$ cat src/rtl/exception_unit_pkg.sv
// Shared types for the exception unit: ExcCode values, per-instruction tag and FSM states.
package exc_pkg;

  localparam logic [31:0] EXC_VECTOR   = 32'h0000_0180;
  localparam int          FLUSH_CYCLES = 2;
  localparam int          CNT_W        = $clog2(FLUSH_CYCLES + 1);

  typedef enum logic [4:0] {
    INT  = 5'd0,
    ADEL = 5'd4,
    ADES = 5'd5,
    SYS  = 5'd8,
    BP   = 5'd9,
    RI   = 5'd10,
    OV   = 5'd12
  } exc_code_e;

  typedef struct packed {
    logic        valid;
    logic [31:0] pc;
    logic        bd;
    logic        exc;
    exc_code_e   code;
    logic [31:0] badva;
    logic        eret;
  } exc_tag_t;

  typedef enum logic {
    IDLE,
    FLUSH
  } state_e;

endpackage

$ cat src/rtl/exception_unit_if.sv
// Stage exception reports in, cp0 exception-entry / fetch-redirect controls out.
interface exception_unit_if;
  logic        stall;
  logic        valid_d;
  logic [31:0] pc_d;
  logic        bd_d;
  logic        f_adel;
  logic        d_ri;
  logic        d_syscall;
  logic        d_break;
  logic        d_eret;
  logic        e_ovf;
  logic        m_adel;
  logic        m_ades;
  logic [31:0] m_va;
  logic        int_counter;
  logic [31:0] epc_q;

  logic        e_enter;
  logic [4:0]  cause;
  logic [31:0] epc;
  logic [31:0] bad_va;
  logic        delay_slot;
  logic        eret;
  logic        flush;
  logic        redirect;
  logic [31:0] redirect_pc;
  logic        busy;

  modport master (
    output stall, valid_d, pc_d, bd_d, f_adel, d_ri, d_syscall, d_break, d_eret,
           e_ovf, m_adel, m_ades, m_va, int_counter, epc_q,
    input  e_enter, cause, epc, bad_va, delay_slot, eret, flush, redirect,
           redirect_pc, busy
  );

  modport slave (
    input  stall, valid_d, pc_d, bd_d, f_adel, d_ri, d_syscall, d_break, d_eret,
           e_ovf, m_adel, m_ades, m_va, int_counter, epc_q,
    output e_enter, cause, epc, bad_va, delay_slot, eret, flush, redirect,
           redirect_pc, busy
  );
endinterface

$ cat src/rtl/exception_unit_tag_reg.sv
// One pipeline exception-tag slot: 1-cycle register, holds on stall, flush clears it
// (flush wins over stall).
module exc_tag_reg
  import exc_pkg::*;
(
  input  logic     clk,
  input  logic     rst_n,
  input  logic     stall,
  input  logic     flush,
  input  exc_tag_t d,
  output exc_tag_t q
);

  always_ff @(posedge clk or negedge rst_n) begin
    if (!rst_n) begin
      q <= '0;
    end else if (flush) begin
      q <= '0;
    end else if (!stall) begin
      q <= d;
    end
  end

endmodule

$ cat src/rtl/exception_unit.sv
// Tags instructions D->E->M, commits one exception/ERET per cycle at M/W; strobes one cycle
// after commit. Stall holds tags and defers commit; the flush window overrides stall.
module exception_unit
  import exc_pkg::*;
(
  input  logic             clk,
  input  logic             rst_n,
  exception_unit_if.slave  eu
);

  exc_tag_t         d_in, d_q, e_in, e_q, m_in, m_q;
  state_e           state_q, state_d;
  logic [CNT_W-1:0] cnt_q, cnt_d;
  logic             idle, take_int, take_exc, take_eret, commit, clear;
  logic [4:0]       cause_n;
  logic [31:0]      epc_n, bad_va_n, rpc_n;
  logic             ds_n;

  // Decode priority: fetch address error first, then RI, SYSCALL, BREAK.
  always_comb begin
    d_in       = '0;
    d_in.valid = eu.valid_d;
    d_in.pc    = eu.pc_d;
    d_in.bd    = eu.bd_d;
    d_in.eret  = eu.valid_d & eu.d_eret;
    if (eu.valid_d) begin
      if (eu.f_adel) begin
        d_in.exc   = 1'b1;
        d_in.code  = ADEL;
        d_in.badva = eu.pc_d;
      end else if (eu.d_ri) begin
        d_in.exc  = 1'b1;
        d_in.code = RI;
      end else if (eu.d_syscall) begin
        d_in.exc  = 1'b1;
        d_in.code = SYS;
      end else if (eu.d_break) begin
        d_in.exc  = 1'b1;
        d_in.code = BP;
      end
    end
  end

  // Later stages only report if no earlier stage already did.
  always_comb begin
    e_in = d_q;
    if (d_q.valid && !d_q.exc && eu.e_ovf) begin
      e_in.exc  = 1'b1;
      e_in.code = OV;
    end
    m_in = e_q;
    if (e_q.valid && !e_q.exc && (eu.m_adel || eu.m_ades)) begin
      m_in.exc   = 1'b1;
      m_in.badva = eu.m_va;
      if (eu.m_adel) m_in.code = ADEL;
      else           m_in.code = ADES;
    end
  end

  assign idle      = (state_q == IDLE);
  assign take_int  = m_q.valid & eu.int_counter;
  assign take_exc  = take_int | (m_q.valid & m_q.exc);
  assign take_eret = m_q.valid & m_q.eret & ~take_exc;
  assign commit    = idle & ~eu.stall & (take_exc | take_eret);
  // Clearing on the commit edge itself drops younger instructions immediately.
  assign clear     = commit | ~idle;

  exc_tag_reg u_tag_d (.clk(clk), .rst_n(rst_n), .stall(eu.stall), .flush(clear), .d(d_in), .q(d_q));
  exc_tag_reg u_tag_e (.clk(clk), .rst_n(rst_n), .stall(eu.stall), .flush(clear), .d(e_in), .q(e_q));
  exc_tag_reg u_tag_m (.clk(clk), .rst_n(rst_n), .stall(eu.stall), .flush(clear), .d(m_in), .q(m_q));

  always_comb begin
    state_d = state_q;
    cnt_d   = cnt_q;
    case (state_q)
      IDLE: begin
        if (commit) begin
          state_d = FLUSH;
          cnt_d   = CNT_W'(FLUSH_CYCLES - 1);
        end
      end
      FLUSH: begin
        if (cnt_q == '0) state_d = IDLE;
        else             cnt_d   = cnt_q - 1'b1;
      end
      default: state_d = IDLE;
    endcase
  end

  always_comb begin
    cause_n  = '0;
    epc_n    = '0;
    bad_va_n = '0;
    ds_n     = 1'b0;
    rpc_n    = '0;
    if (commit && take_exc) begin
      cause_n = m_q.code;
      if (take_int) cause_n = INT;
      epc_n   = m_q.bd ? (m_q.pc - 32'd4) : m_q.pc;
      ds_n    = m_q.bd;
      rpc_n   = EXC_VECTOR;
      if (!take_int && (m_q.code == ADEL || m_q.code == ADES)) bad_va_n = m_q.badva;
    end else if (commit) begin
      rpc_n = eu.epc_q;
    end
  end

  always_ff @(posedge clk or negedge rst_n) begin
    if (!rst_n) begin
      state_q        <= IDLE;
      cnt_q          <= '0;
      eu.e_enter     <= 1'b0;
      eu.eret        <= 1'b0;
      eu.redirect    <= 1'b0;
      eu.cause       <= '0;
      eu.epc         <= '0;
      eu.bad_va      <= '0;
      eu.delay_slot  <= 1'b0;
      eu.redirect_pc <= '0;
      eu.flush       <= 1'b0;
      eu.busy        <= 1'b0;
    end else begin
      state_q        <= state_d;
      cnt_q          <= cnt_d;
      eu.e_enter     <= commit & take_exc;
      eu.eret        <= commit & take_eret;
      eu.redirect    <= commit;
      eu.cause       <= cause_n;
      eu.epc         <= epc_n;
      eu.bad_va      <= bad_va_n;
      eu.delay_slot  <= ds_n;
      eu.redirect_pc <= rpc_n;
      eu.flush       <= (state_d == FLUSH);
      eu.busy        <= (state_d != IDLE);
    end
  end

endmodule

$ cat src/flat_wrapper.sv
// flat-port wrapper written by rule: the top's interface ports become plain ports
module exception_unit_flat import exc_pkg::*;
  (clk, rst_n, eu_stall, eu_valid_d, eu_pc_d, eu_bd_d, eu_f_adel, eu_d_ri, eu_d_syscall, eu_d_break, eu_d_eret, eu_e_ovf, eu_m_adel, eu_m_ades, eu_m_va, eu_int_counter, eu_epc_q, eu_e_enter, eu_cause, eu_epc, eu_bad_va, eu_delay_slot, eu_eret, eu_flush, eu_redirect, eu_redirect_pc, eu_busy);
  exception_unit_if eu_i ();
  input  logic clk;
  input  logic rst_n;
  input wire logic [$bits(eu_i.stall)-1:0] eu_stall;
  input wire logic [$bits(eu_i.valid_d)-1:0] eu_valid_d;
  input wire logic [$bits(eu_i.pc_d)-1:0] eu_pc_d;
  input wire logic [$bits(eu_i.bd_d)-1:0] eu_bd_d;
  input wire logic [$bits(eu_i.f_adel)-1:0] eu_f_adel;
  input wire logic [$bits(eu_i.d_ri)-1:0] eu_d_ri;
  input wire logic [$bits(eu_i.d_syscall)-1:0] eu_d_syscall;
  input wire logic [$bits(eu_i.d_break)-1:0] eu_d_break;
  input wire logic [$bits(eu_i.d_eret)-1:0] eu_d_eret;
  input wire logic [$bits(eu_i.e_ovf)-1:0] eu_e_ovf;
  input wire logic [$bits(eu_i.m_adel)-1:0] eu_m_adel;
  input wire logic [$bits(eu_i.m_ades)-1:0] eu_m_ades;
  input wire logic [$bits(eu_i.m_va)-1:0] eu_m_va;
  input wire logic [$bits(eu_i.int_counter)-1:0] eu_int_counter;
  input wire logic [$bits(eu_i.epc_q)-1:0] eu_epc_q;
  output wire logic [$bits(eu_i.e_enter)-1:0] eu_e_enter;
  output wire logic [$bits(eu_i.cause)-1:0] eu_cause;
  output wire logic [$bits(eu_i.epc)-1:0] eu_epc;
  output wire logic [$bits(eu_i.bad_va)-1:0] eu_bad_va;
  output wire logic [$bits(eu_i.delay_slot)-1:0] eu_delay_slot;
  output wire logic [$bits(eu_i.eret)-1:0] eu_eret;
  output wire logic [$bits(eu_i.flush)-1:0] eu_flush;
  output wire logic [$bits(eu_i.redirect)-1:0] eu_redirect;
  output wire logic [$bits(eu_i.redirect_pc)-1:0] eu_redirect_pc;
  output wire logic [$bits(eu_i.busy)-1:0] eu_busy;
  assign eu_i.stall = eu_stall;
  assign eu_i.valid_d = eu_valid_d;
  assign eu_i.pc_d = eu_pc_d;
  assign eu_i.bd_d = eu_bd_d;
  assign eu_i.f_adel = eu_f_adel;
  assign eu_i.d_ri = eu_d_ri;
  assign eu_i.d_syscall = eu_d_syscall;
  assign eu_i.d_break = eu_d_break;
  assign eu_i.d_eret = eu_d_eret;
  assign eu_i.e_ovf = eu_e_ovf;
  assign eu_i.m_adel = eu_m_adel;
  assign eu_i.m_ades = eu_m_ades;
  assign eu_i.m_va = eu_m_va;
  assign eu_i.int_counter = eu_int_counter;
  assign eu_i.epc_q = eu_epc_q;
  assign eu_e_enter = eu_i.e_enter;
  assign eu_cause = eu_i.cause;
  assign eu_epc = eu_i.epc;
  assign eu_bad_va = eu_i.bad_va;
  assign eu_delay_slot = eu_i.delay_slot;
  assign eu_eret = eu_i.eret;
  assign eu_flush = eu_i.flush;
  assign eu_redirect = eu_i.redirect;
  assign eu_redirect_pc = eu_i.redirect_pc;
  assign eu_busy = eu_i.busy;
  exception_unit u_core (.clk(clk), .rst_n(rst_n), .eu(eu_i));
endmodule
$ cat config.mk
export PLATFORM = ihp-sg13g2
export DESIGN_NAME = exception_unit_flat
export DESIGN_NICKNAME = d
export VERILOG_FILES = /design/src/rtl/exception_unit_pkg.sv /design/src/rtl/exception_unit_if.sv /design/src/rtl/exception_unit_tag_reg.sv /design/src/rtl/exception_unit.sv /design/src/flat_wrapper.sv
export SDC_FILE = /design/constraint.sdc
export NUM_CORES = 1
export LEC_CHECK = 0
export ABC_AREA = 1
export ABC_CLOCK_PERIOD_IN_PS = 1700
export BUFFER_PORTS_ARGS = -buffer_cell sg13g2_buf_2
export CELL_PAD_IN_SITES_DETAIL_PLACEMENT = 1
export CELL_PAD_IN_SITES_GLOBAL_PLACEMENT = 1
export CORE_ASPECT_RATIO = 2
export CORE_UTILIZATION = 46
export CTS_BUF_LIST = sg13g2_buf_8
export DETAILED_ROUTE_END_ITERATION = 10
export MAX_ROUTING_LAYER = Metal4
export PLACE_DENSITY = 0.79
export SLEW_MARGIN = 10
export SYNTH_ARGS = -nofsm -noshare
export SYNTH_HDL_FRONTEND = slang
export SYNTH_SLANG_ARGS = --single-unit
$ cat constraint.sdc
create_clock -name clk -period 1.7 [get_ports clk]
set_input_delay 0.34 -clock clk [delete_from_list [all_inputs] [get_ports clk]]
set_output_delay 0.34 -clock clk [all_outputs]
set_load 0.01 [all_outputs]
==> results of run 1 <==
## registers in the layout, summed over array words and instances, names as in the netlist
| signal | cells |
|---|---|
| u_core.cnt_q | 2 |
| u_core.eu.bad_va | 32 |
| u_core.eu.cause | 4 |
| u_core.eu.delay_slot | 1 |
| u_core.eu.e_enter | 1 |
| u_core.eu.epc | 32 |
| u_core.eu.eret | 1 |
| u_core.eu.flush | 1 |
| u_core.eu.redirect | 1 |
| u_core.eu.redirect_pc | 32 |
| u_core.u_tag_d.q | 72 |
| u_core.u_tag_e.q | 72 |
| u_core.u_tag_m.q | 72 |
## power groups by stage
stage               clock [uW]  combinational (uW)  sequential [uW]
global route              4620                4600            13800
CTS                       4370                4090            13700
detailed placement           0                4030            13800
global placement             0                3840            13700
floorplan                    0                2390            13600
finish                    4320                4070            13700
## kinds of logic after synthesis
group	share of synthesized area
and+or+nand+nor	0.123
xor gates and xnor gates	0.000619
buffers and inverters	0.0744
AOI/OAI and AO/OA	0.126
other	0.000310
DFF	0.675
## synth_stat cells (2+ instances only)
| master | number | area (um^2) |
|---|---|---|
| nor3_1 | 47 | 426 |
| nand3_1 | 19 | 172 |
| and3_1 | 30 | 381 |
| inv_1 | 193 | 1050 |
| nor2_1 | 26 | 189 |
| buf_1 | 54 | 392 |
| a21o_1 | 5 | 63.5 |
| o21ai_1 | 252 | 2290 |
| buf_2 | 14 | 127 |
| nand2_1 | 219 | 1590 |
| a21oi_1 | 66 | 599 |
| inv_4 | 2 | 21.8 |
| dfrbpq_1 | 323 | 15800 |
| buf_4 | 10 | 145 |
| nor2b_1 | 2 | 18.1 |
| nor2_2 | 4 | 43.5 |
## area by class of cell
cell class	instances	area (um^2)	area share
Clock buffer	57	1340	0.0483
Sequential cell	323	15800	0.568
Inverter	196	1080	0.0388
Multi-Input combinational cell	678	5870	0.211
Clock inverter	1	10.9	0.000391
Tie cell	1	7.26	0.000261
Timing Repair Buffer	408	3700	0.133
## worst max-delay path: stages (launching register included)
cell	delay, ns
dfrbpq_1	0.20
nor2_1	0.12
nand3_1	0.28
nor2_2	0.11
nand3_1	0.22
buf_1	0.17
nor2_1	0.10
nand2_1	0.09
nand2_1	0.05
a21oi_1	0.06
## per-stage QoR
stage | hold WS, ns | instances | util | total power, uW | area [um^2]
floorplan | 0.234 | 1276 | - | 16000 | 23400
global placement | 0.254 | 1605 | 0.523 | 17500 | 26500
detailed placement | 0.247 | 1606 | 0.523 | 17800 | 26500
CTS | 0.140 | 1664 | 0.550 | 22100 | 27800
global route | 0.121 | 1664 | 0.550 | 23000 | 27800
finish | 0.169 | 1664 | 0.550 | 22100 | 27800
## path summary, 6_finish.rpt
check                                                       from                                to  slack (ns)  cells past startpoint
worst max-delay path            u_core.u_tag_m.q[43]$_DFFE_PN0P_       u_core.eu.epc[17]$_DFF_PN0_        0.18                      9
worst min-delay path                              eu_int_counter          u_core.eu.eret$_DFF_PN0_        0.17                      2
worst max register to register  u_core.u_tag_m.q[43]$_DFFE_PN0P_       u_core.eu.epc[17]$_DFF_PN0_        0.18                      9
worst min register to register  u_core.u_tag_m.q[38]$_DFFE_PN0P_          u_core.eu.eret$_DFF_PN0_        0.26                      1
max in group asynchronous                                  rst_n  u_core.u_tag_m.q[19]$_DFFE_PN0P_        0.75                      5
min in group asynchronous                                  rst_n  u_core.u_tag_m.q[70]$_DFFE_PN0P_        0.48                      2
## routing by layer
metal / routed length [um] / vias to the layer above / global-route usage / share of wire
Metal2: 27600 / 4610 / 0.252 / 0.57
Metal3: 19800 / 98 / 0.132 / 0.41
Metal4: 854 / 0 / 0.00102 / 0.018
Metal5: 0 / - / - / 0
Metal1: - / 5133 / - / -
==> results.cfg, run 1 <==
[outcome]
status = completed

[cts]
cts_hold_buffers = 0
worst_setup_hold_path_clk_slew_ns = 0.03
cts_tree = built
clock_latency_late_sink_ns = 0.31
clock-sinks = 323
cts_resized = 0
numCtsBuffers = 50
clock_tree.htree_level_count = 3
post-cts-setup-buffer-count = 0
cts.path.max_buffers = 3
cts_root_buffer = buf_8

[global_route]
globalRouteOverflowTotal = 0
grt_first_pass_wirelength_um = 75100
vias_in_the_first_global_route = 10600
grt_util_all_layers = 0.129
grt_antenna_before_repair = 0
grt_start_max_net_pins = 9

[power]
switchingPower_uw = 5060
power_frac_clock = 0.196
pwr-share-seq = 0.620
power_per_cell_area_nw_per_um2 = 792
pwr-share-comb = 0.184
p_leak_uw = 1.42
vdd.ir_drop.worst_mv = 14.4
sw_frac_of_total = 0.229
cell_internal_pwr_uw = 17000

[critical_path]
critical_path.max_fanout = 4
critical_path_class = reg2reg
worstSetupStartpointType = flip-flop
critPathRequiredTime_ns = 1.88
worst_ep_arrival_time_ns = 1.70
cp-end-kind = flip-flop

[timing]
setup_skew_after_layout_ns = 0.0103
setup_viol_count_final = 0
max_slew_headroom = 0.889
clock_period_minus_final_worst_setup_slack_ns = 1.52
final_max_slew_viol_count = 0
fin_tns_setup_ns = 0
drv_fanout = 0
final.period_utilization = 0.896
rsz_0062_raised_after_global_routing = no
tightest_slew_ns = 0.278
final_critical_path_setup_slack_ns = 0.177
hold_violations = 0
timing.fmax_mhz = 657

[synth]
dominantRegCellSynth = dfrbpq_1
synth_nets = 1386
mapped_area_um2 = 23400
synth-seq-area-share = 0.675
syn_inst = 1276
synthesis.yosys.warnings = 1
postSynthAreaPerCell_um2 = 18.4
synth.distinct_cells = 26
ff_latch_count_synth = 323

[placed_design]
post-dp-hpwl_um = 37800
place.gp.congestion = 0.704
portBuffers = 215
dp_worst_setup_slack_ns = 0.0300

[routing]
antenna_left = 0
drt-wirelength-per-cell_um = 29.0
post-route-drc-count = 0
routed_wl_um = 48300
initialDrtViolationCount = 426
drtPass1Iterations = 4
vias_per_cell = 5.91
via_count = 9841

[final_layout]
drive_above_1_share = 0.211
area_delta_synth_final_pct = 18.8
filler_cell_count = 3282
layout_commonest_cell = dfrbpq_1
num_antenna_cells = 0
mostFrequentLayoutCells = dfrbpq_1 (323), buf_2 (258), o21ai_1 (252)
design.final.nets = 1768

[flow_run]
max-cap-violations = 0

[floorplan]
floorplan.die_area_um2 = 68900
top_level_ports = 217
initial_utilization = 0.463
floorplan.tapcells = 0
floorplan.core_area_um2 = 50600
fp.dieW_um = 195
row_count = 84
floorplan.die.height_um = 354

[worst_hold_path]
worstHoldPathType = in2reg
(Power assumes the default switching activity.)
==> run 2, diff against run 1 <==
Settings changed: MAX_ROUTING_LAYER Metal4 to default.
==> run 2 against run 1 <==
Critical path type unchanged. Wire length decreased by 0.16%. Die area did not move. Non-clock buffer count stayed put.
==> results.cfg, run 2 (same netlist as run 1, synthesis figures left out) <==
[outcome]
status = completed

[critical_path]
worst_ep_arrival_time_ns = 1.67
critical_path_class = reg2reg
worstSetupStartpointType = flip-flop
critical_path.cell_chain = nor2_1 > nand3_1 > nor2_2 > nand3_1 > buf_1 > nor2_1 > nand2_1 > nand2_1 > a21oi_1
cp-end-kind = flip-flop
critical_path.max_fanout = 4
cp_num_buf_inv = 1
worst_path_slowest_cell = nand3_1
critPathRequiredTime_ns = 1.88
critical-path-max-stage-delay_ns = 0.28
critical_path.top_delay_family = simple AND/OR/NAND/NOR gates

[floorplan]
floorplan.tapcells = 0
fp.dieW_um = 195
row_count = 84
initial_utilization = 0.463
floorplan.core_area_um2 = 50600
floorplan.die_area_um2 = 68900
top_level_ports = 217
floorplan.die.height_um = 354

[final_layout]
mostFrequentLayoutCells = dfrbpq_1 (323), buf_2 (258), o21ai_1 (252)
design.final.nets = 1768
final_cells = 1664
layout_commonest_cell = dfrbpq_1
total_area_of_multi_input_combinational_cells_um2 = 5870
filler_cell_count = 3282
num_antenna_cells = 0
top_regs = u_core.u_tag_d.q: 72 flops, u_core.u_tag_e.q: 72 flops, u_core.u_tag_m.q: 72 flops
drive_above_1_share = 0.211
area_delta_synth_final_pct = 18.8
sequential_cell_area_um2 = 15800

[placed_design]
dp_worst_setup_slack_ns = 0.0300
place.gp.congestion = 0.559
place.detailed.instances = 1606
post-dp-hpwl_um = 37800
portBuffers = 215

[power]
p_leak_uw = 1.42
vdd.ir_drop.worst_mv = 14.4
report.power.total_uw = 22000
sw_frac_of_total = 0.229
power_per_cell_area_nw_per_um2 = 792
power_frac_clock = 0.196
cell_internal_pwr_uw = 17000
pwr-share-seq = 0.620
switchingPower_uw = 5040
pwr-share-comb = 0.184

[cts]
worst_setup_hold_path_clk_slew_ns = 0.03
clock_tree.htree_level_count = 3
cts_tree = built
clock_latency_late_sink_ns = 0.31
numCtsBuffers = 50
cts.path.max_buffers = 3
clock-sinks = 323
cts_root_buffer = buf_8

[routing]
metal4RoutedLength_um = 987
metal3_wirelength_um = 19700
post-route-drc-count = 0
initialDrtViolationCount = 439
drt-wirelength-per-cell_um = 29.0
routed_wl_um = 48200
via_count = 9851
drtPass1Iterations = 5
wirelength_metal2_um = 27500
antenna_left = 0
vias_per_cell = 5.92

[worst_hold_path]
worstHoldPathType = in2reg

[global_route]
vias_in_the_first_global_route = 10500
grt_antenna_before_repair = 0
grt_util_all_layers = 0.0930
grt_start_max_net_pins = 9
grt_first_pass_wirelength_um = 74800
globalRouteOverflowTotal = 0

[timing]
tightest_slew_ns = 0.274
fin_tns_setup_ns = 0
setup_viol_count_final = 0
clock_period_minus_final_worst_setup_slack_ns = 1.50
final.period_utilization = 0.879
final_critical_path_setup_slack_ns = 0.205
setup_skew_after_layout_ns = 0.00983
rsz_0062_raised_after_global_routing = no
final_max_slew_viol_count = 0
drv_fanout = 0
holdWs_ns = 0.169
max_slew_headroom = 0.891
hold_violations = 0
timing.fmax_mhz = 669

[flow_run]
max-cap-violations = 0
## run 2: path summary, 6_finish.rpt
kind | from | to | slack (ns) | cells after the start
setup / recovery | u_core.u_tag_m.q[43]$_DFFE_PN0P_ | u_core.eu.epc[17]$_DFF_PN0_ | 0.20 | 9
hold / removal | eu_int_counter | u_core.eu.eret$_DFF_PN0_ | 0.17 | 2
setup reg to reg | u_core.u_tag_m.q[43]$_DFFE_PN0P_ | u_core.eu.epc[17]$_DFF_PN0_ | 0.20 | 9
hold reg to reg | u_core.u_tag_m.q[38]$_DFFE_PN0P_ | u_core.eu.eret$_DFF_PN0_ | 0.26 | 1
max in group asynchronous | rst_n | u_core.u_tag_e.q[2]$_DFFE_PN0P_ | 0.75 | 5
min in group asynchronous | rst_n | u_core.u_tag_m.q[70]$_DFFE_PN0P_ | 0.48 | 2
## run 2: metrics by stage
step / area, um^2 / util
final: 27800 / 0.550
after global routing: 27800 / 0.550
after CTS: 27800 / 0.550
after detailed placement: 26500 / 0.523
after global placement: 26500 / 0.523
after floorplan: 23400 / -
## run 2: layout make-up
type / instances / share of cell area
repair buffers: 408 / 0.133
tie cells: 1 / 0.000261
clock buffers: 57 / 0.0483
clock inverters: 1 / 0.000391
inverters: 196 / 0.0388
flip-flops and latches: 323 / 0.568
multi-input cells: 678 / 0.211
## run 2: timing repair
action | in CTS | in global routing
hold buffers | 0 | 0
endpoints found under the setup margin | 0 | 5
gates resized for setup | 0 | 1
setup buffers | 0 | 0
## run 2: power groups by stage
| stage | registers [uW] | logic [uW] | clock network (uW) |
|---|---|---|---|
| after floorplan | 13600 | 2390 | 0 |
| after global placement | 13700 | 3840 | 0 |
| after detailed placement | 13800 | 4030 | 0 |
| after CTS | 13700 | 4090 | 4370 |
| after global routing | 13800 | 4600 | 4630 |
| final | 13700 | 4050 | 4320 |
## run 2: worst reg2reg max path: stages (launching register included)
cell and delay [ns]:
dfrbpq_1 0.20, nor2_1 0.12, nand3_1 0.28, nor2_2 0.11, nand3_1 0.20, buf_1 0.16
nor2_1 0.10, nand2_1 0.09, nand2_1 0.05, a21oi_1 0.06
## run 2: metal layers
layer   vias to the layer above  GRT usage  share of wire
Metal4                        0    0.00102          0.020
Metal1                     5134          -              -
Metal2                     4587      0.252           0.57
Metal3                      130      0.132           0.41
Metal5                        -          0              0
==> run 3, diff against run 2 <==
Settings changed: ABC_CLOCK_PERIOD_IN_PS 1700 to 1500, BUFFER_PORTS_ARGS -buffer_cell sg13g2_buf_2 to default, CORE_UTILIZATION 46 to 50, DONT_BUFFER_PORTS from default to 1, PLACE_DENSITY 0.79 to 0.78.
Clock period 1.7 ns to 1.5 ns, I/O delays scaled along.
==> run 3 against run 2 <==
Via count fell by 13%. Clock-buffer cell count did not move. Combinational power barely moved. Worst setup slack got worse by 0.068 ns. Wire length fell by 12%. Register-to-register slack got worse by 0.07 ns. Non-clock buffer count fell by 265. Utilization barely moved. Hold slack got worse by 0.11 ns. Maximum frequency rose by 9.7%. Die area fell by 6.9%. First-iteration DRC count fell by 16%.
==> results.cfg, run 3 (same netlist as run 1, synthesis figures left out) <==
[timing]
setup_viol_count_final = 0
timing.fmax_mhz = 734
final.period_utilization = 0.909
final_max_slew_viol_count = 0
fin_tns_setup_ns = 0
max_slew_headroom = 0.839
clock_period_minus_final_worst_setup_slack_ns = 1.36
final_critical_path_setup_slack_ns = 0.137
tightest_slew_ns = 0.404
setup_skew_after_layout_ns = 0.00642
hold_violations = 0
holdWs_ns = 0.0601
drv_fanout = 0

[final_layout]
top_regs = u_core.u_tag_d.q: 72 flops, u_core.u_tag_e.q: 72 flops, u_core.u_tag_m.q: 72 flops
layout_commonest_cell = dfrbpq_1
final_area_um2 = 25400
design.final.nets = 1503
num_antenna_cells = 0
area_delta_synth_final_pct = 8.34
mostFrequentLayoutCells = dfrbpq_1 (323), o21ai_1 (252), nand2_1 (219)
drive_above_1_share = 0.0758

[critical_path]
critical_path.reg2reg.startpoint = u_core.u_tag_m.q[38]$_DFFE_PN0P_
cp_num_buf_inv = 7
setup.worst_path.start = u_core.u_tag_m.q[38]$_DFFE_PN0P_
cp-end-kind = flip-flop
critical_path_class = reg2reg
worst_ep_arrival_time_ns = 1.53
critPathRequiredTime_ns = 1.67
worstSetupStartpointType = flip-flop
critical-path-max-stage-delay_ns = 0.18
cp_common_cell = buf_4
critical_path.max_fanout = 7
critical_path.top_delay_family = buffers and inverters
critical_path.cell_chain = inv_1 > a21oi_2 > inv_2 > a21oi_1 > buf_2 > inv_4 > nand3_1 > buf_4 > nor2_2 > nand2_1 > buf_8 > buf_4 > o21ai_1
worst_path_slowest_cell = dfrbpq_1

[power]
pwr-share-seq = 0.634
power_frac_clock = 0.199
power_per_cell_area_nw_per_um2 = 964
sw_frac_of_total = 0.222
pwr-share-comb = 0.166
report.power.total_uw = 24500
p_leak_uw = 1.31
vdd.ir_drop.worst_mv = 25.9
switchingPower_uw = 5440
cell_internal_pwr_uw = 19000

[global_route]
globalRouteOverflowTotal = 0
vias_in_the_first_global_route = 9277
grt_first_pass_wirelength_um = 66200
grt_start_max_net_pins = 324
grt_antenna_before_repair = 0
grt_util_all_layers = 0.0889

[routing]
antenna_left = 0
via_count = 8585
drt-wirelength-per-cell_um = 30.4
metal4RoutedLength_um = 254
post-route-drc-count = 0
drtPass1Iterations = 4
routed_wl_um = 42600
wirelength_metal2_um = 23700
vias_per_cell = 6.14
initialDrtViolationCount = 367
metal3_wirelength_um = 18600

[outcome]
status = completed

[floorplan]
floorplan.die_area_um2 = 64200
floorplan.core_area_um2 = 46200
row_count = 80
floorplan.tapcells = 0
top_level_ports = 217
floorplan.die.height_um = 341
fp.dieW_um = 188
initial_utilization = 0.508

[worst_hold_path]
timing.hold.worst.start = eu_int_counter
worstHoldPathType = in2reg

[cts]
clock_tree.htree_level_count = 3
clock_latency_late_sink_ns = 0.30
worst_setup_hold_path_clk_slew_ns = 0.03
cts_tree = built
numCtsBuffers = 50
cts.path.max_buffers = 3
clock-sinks = 323
cts_root_buffer = buf_8

[placed_design]
place.gp.congestion = 0.541
detailed_place.area_um2 = 24000
post-dp-hpwl_um = 32000
portBuffers = 0
dp_worst_setup_slack_ns = -0.0467

[flow_run]
max-cap-violations = 0
==> run 3: routing by layer <==
layer   global-route usage  up-vias  share of wire
Metal5                   0        -              0
Metal4                   0        0         0.0060
Metal3               0.136       39           0.44
Metal2               0.229     3938           0.56
Metal1                   -     4608              -
==> run 3: area by class of cell <==
type	count	area, um^2
Fill cell	2878	20800
Sequential cell	323	15800
Multi-Input combinational cell	678	5880
Clock buffer	57	1340
Timing Repair Buffer	143	1250
Inverter	196	1080
Clock inverter	1	10.9
Tie cell	1	7.26
==> run 3: through the flow <==
stage,util,instances
after floorplan,-,1276
after global placement,0.519,1334
after detailed placement,0.519,1335
after CTS,0.549,1393
after global routing,0.550,1399
final,0.550,1399
==> run 3: worst paths after layout <==
check                                                   end  slack (ns)  cells after the start
setup / recovery           u_core.u_tag_d.q[18]$_DFFE_PN0P_        0.14                     13
hold / removal                     u_core.eu.eret$_DFF_PN0_        0.06                      1
setup reg to reg           u_core.u_tag_d.q[18]$_DFFE_PN0P_        0.14                     13
hold reg to reg                    u_core.eu.eret$_DFF_PN0_        0.26                      1
max in group asynchronous       u_core.eu.epc[16]$_DFF_PN0_        1.06                      0
min in group asynchronous    u_core.eu.bad_va[26]$_DFF_PN0_        0.14                      0
==> run 3: power by group through the flow <==
stage / Sequential [uW] / Clock (uW) / Combinational (uW)
final: 15500 / 4880 / 4070
after CTS: 15600 / 4960 / 4040
after global placement: 15600 / 0 / 3850
after global routing: 15700 / 5260 / 4650
after floorplan: 15400 / 0 / 2710
after detailed placement: 15700 / 0 / 4020
==> run 3: what timing repair did <==
item,4_1_cts,5_1_grt
hold buffers,0,0
gates resized for setup,0,4
setup buffers,0,6
setup endpoints to repair,0,40
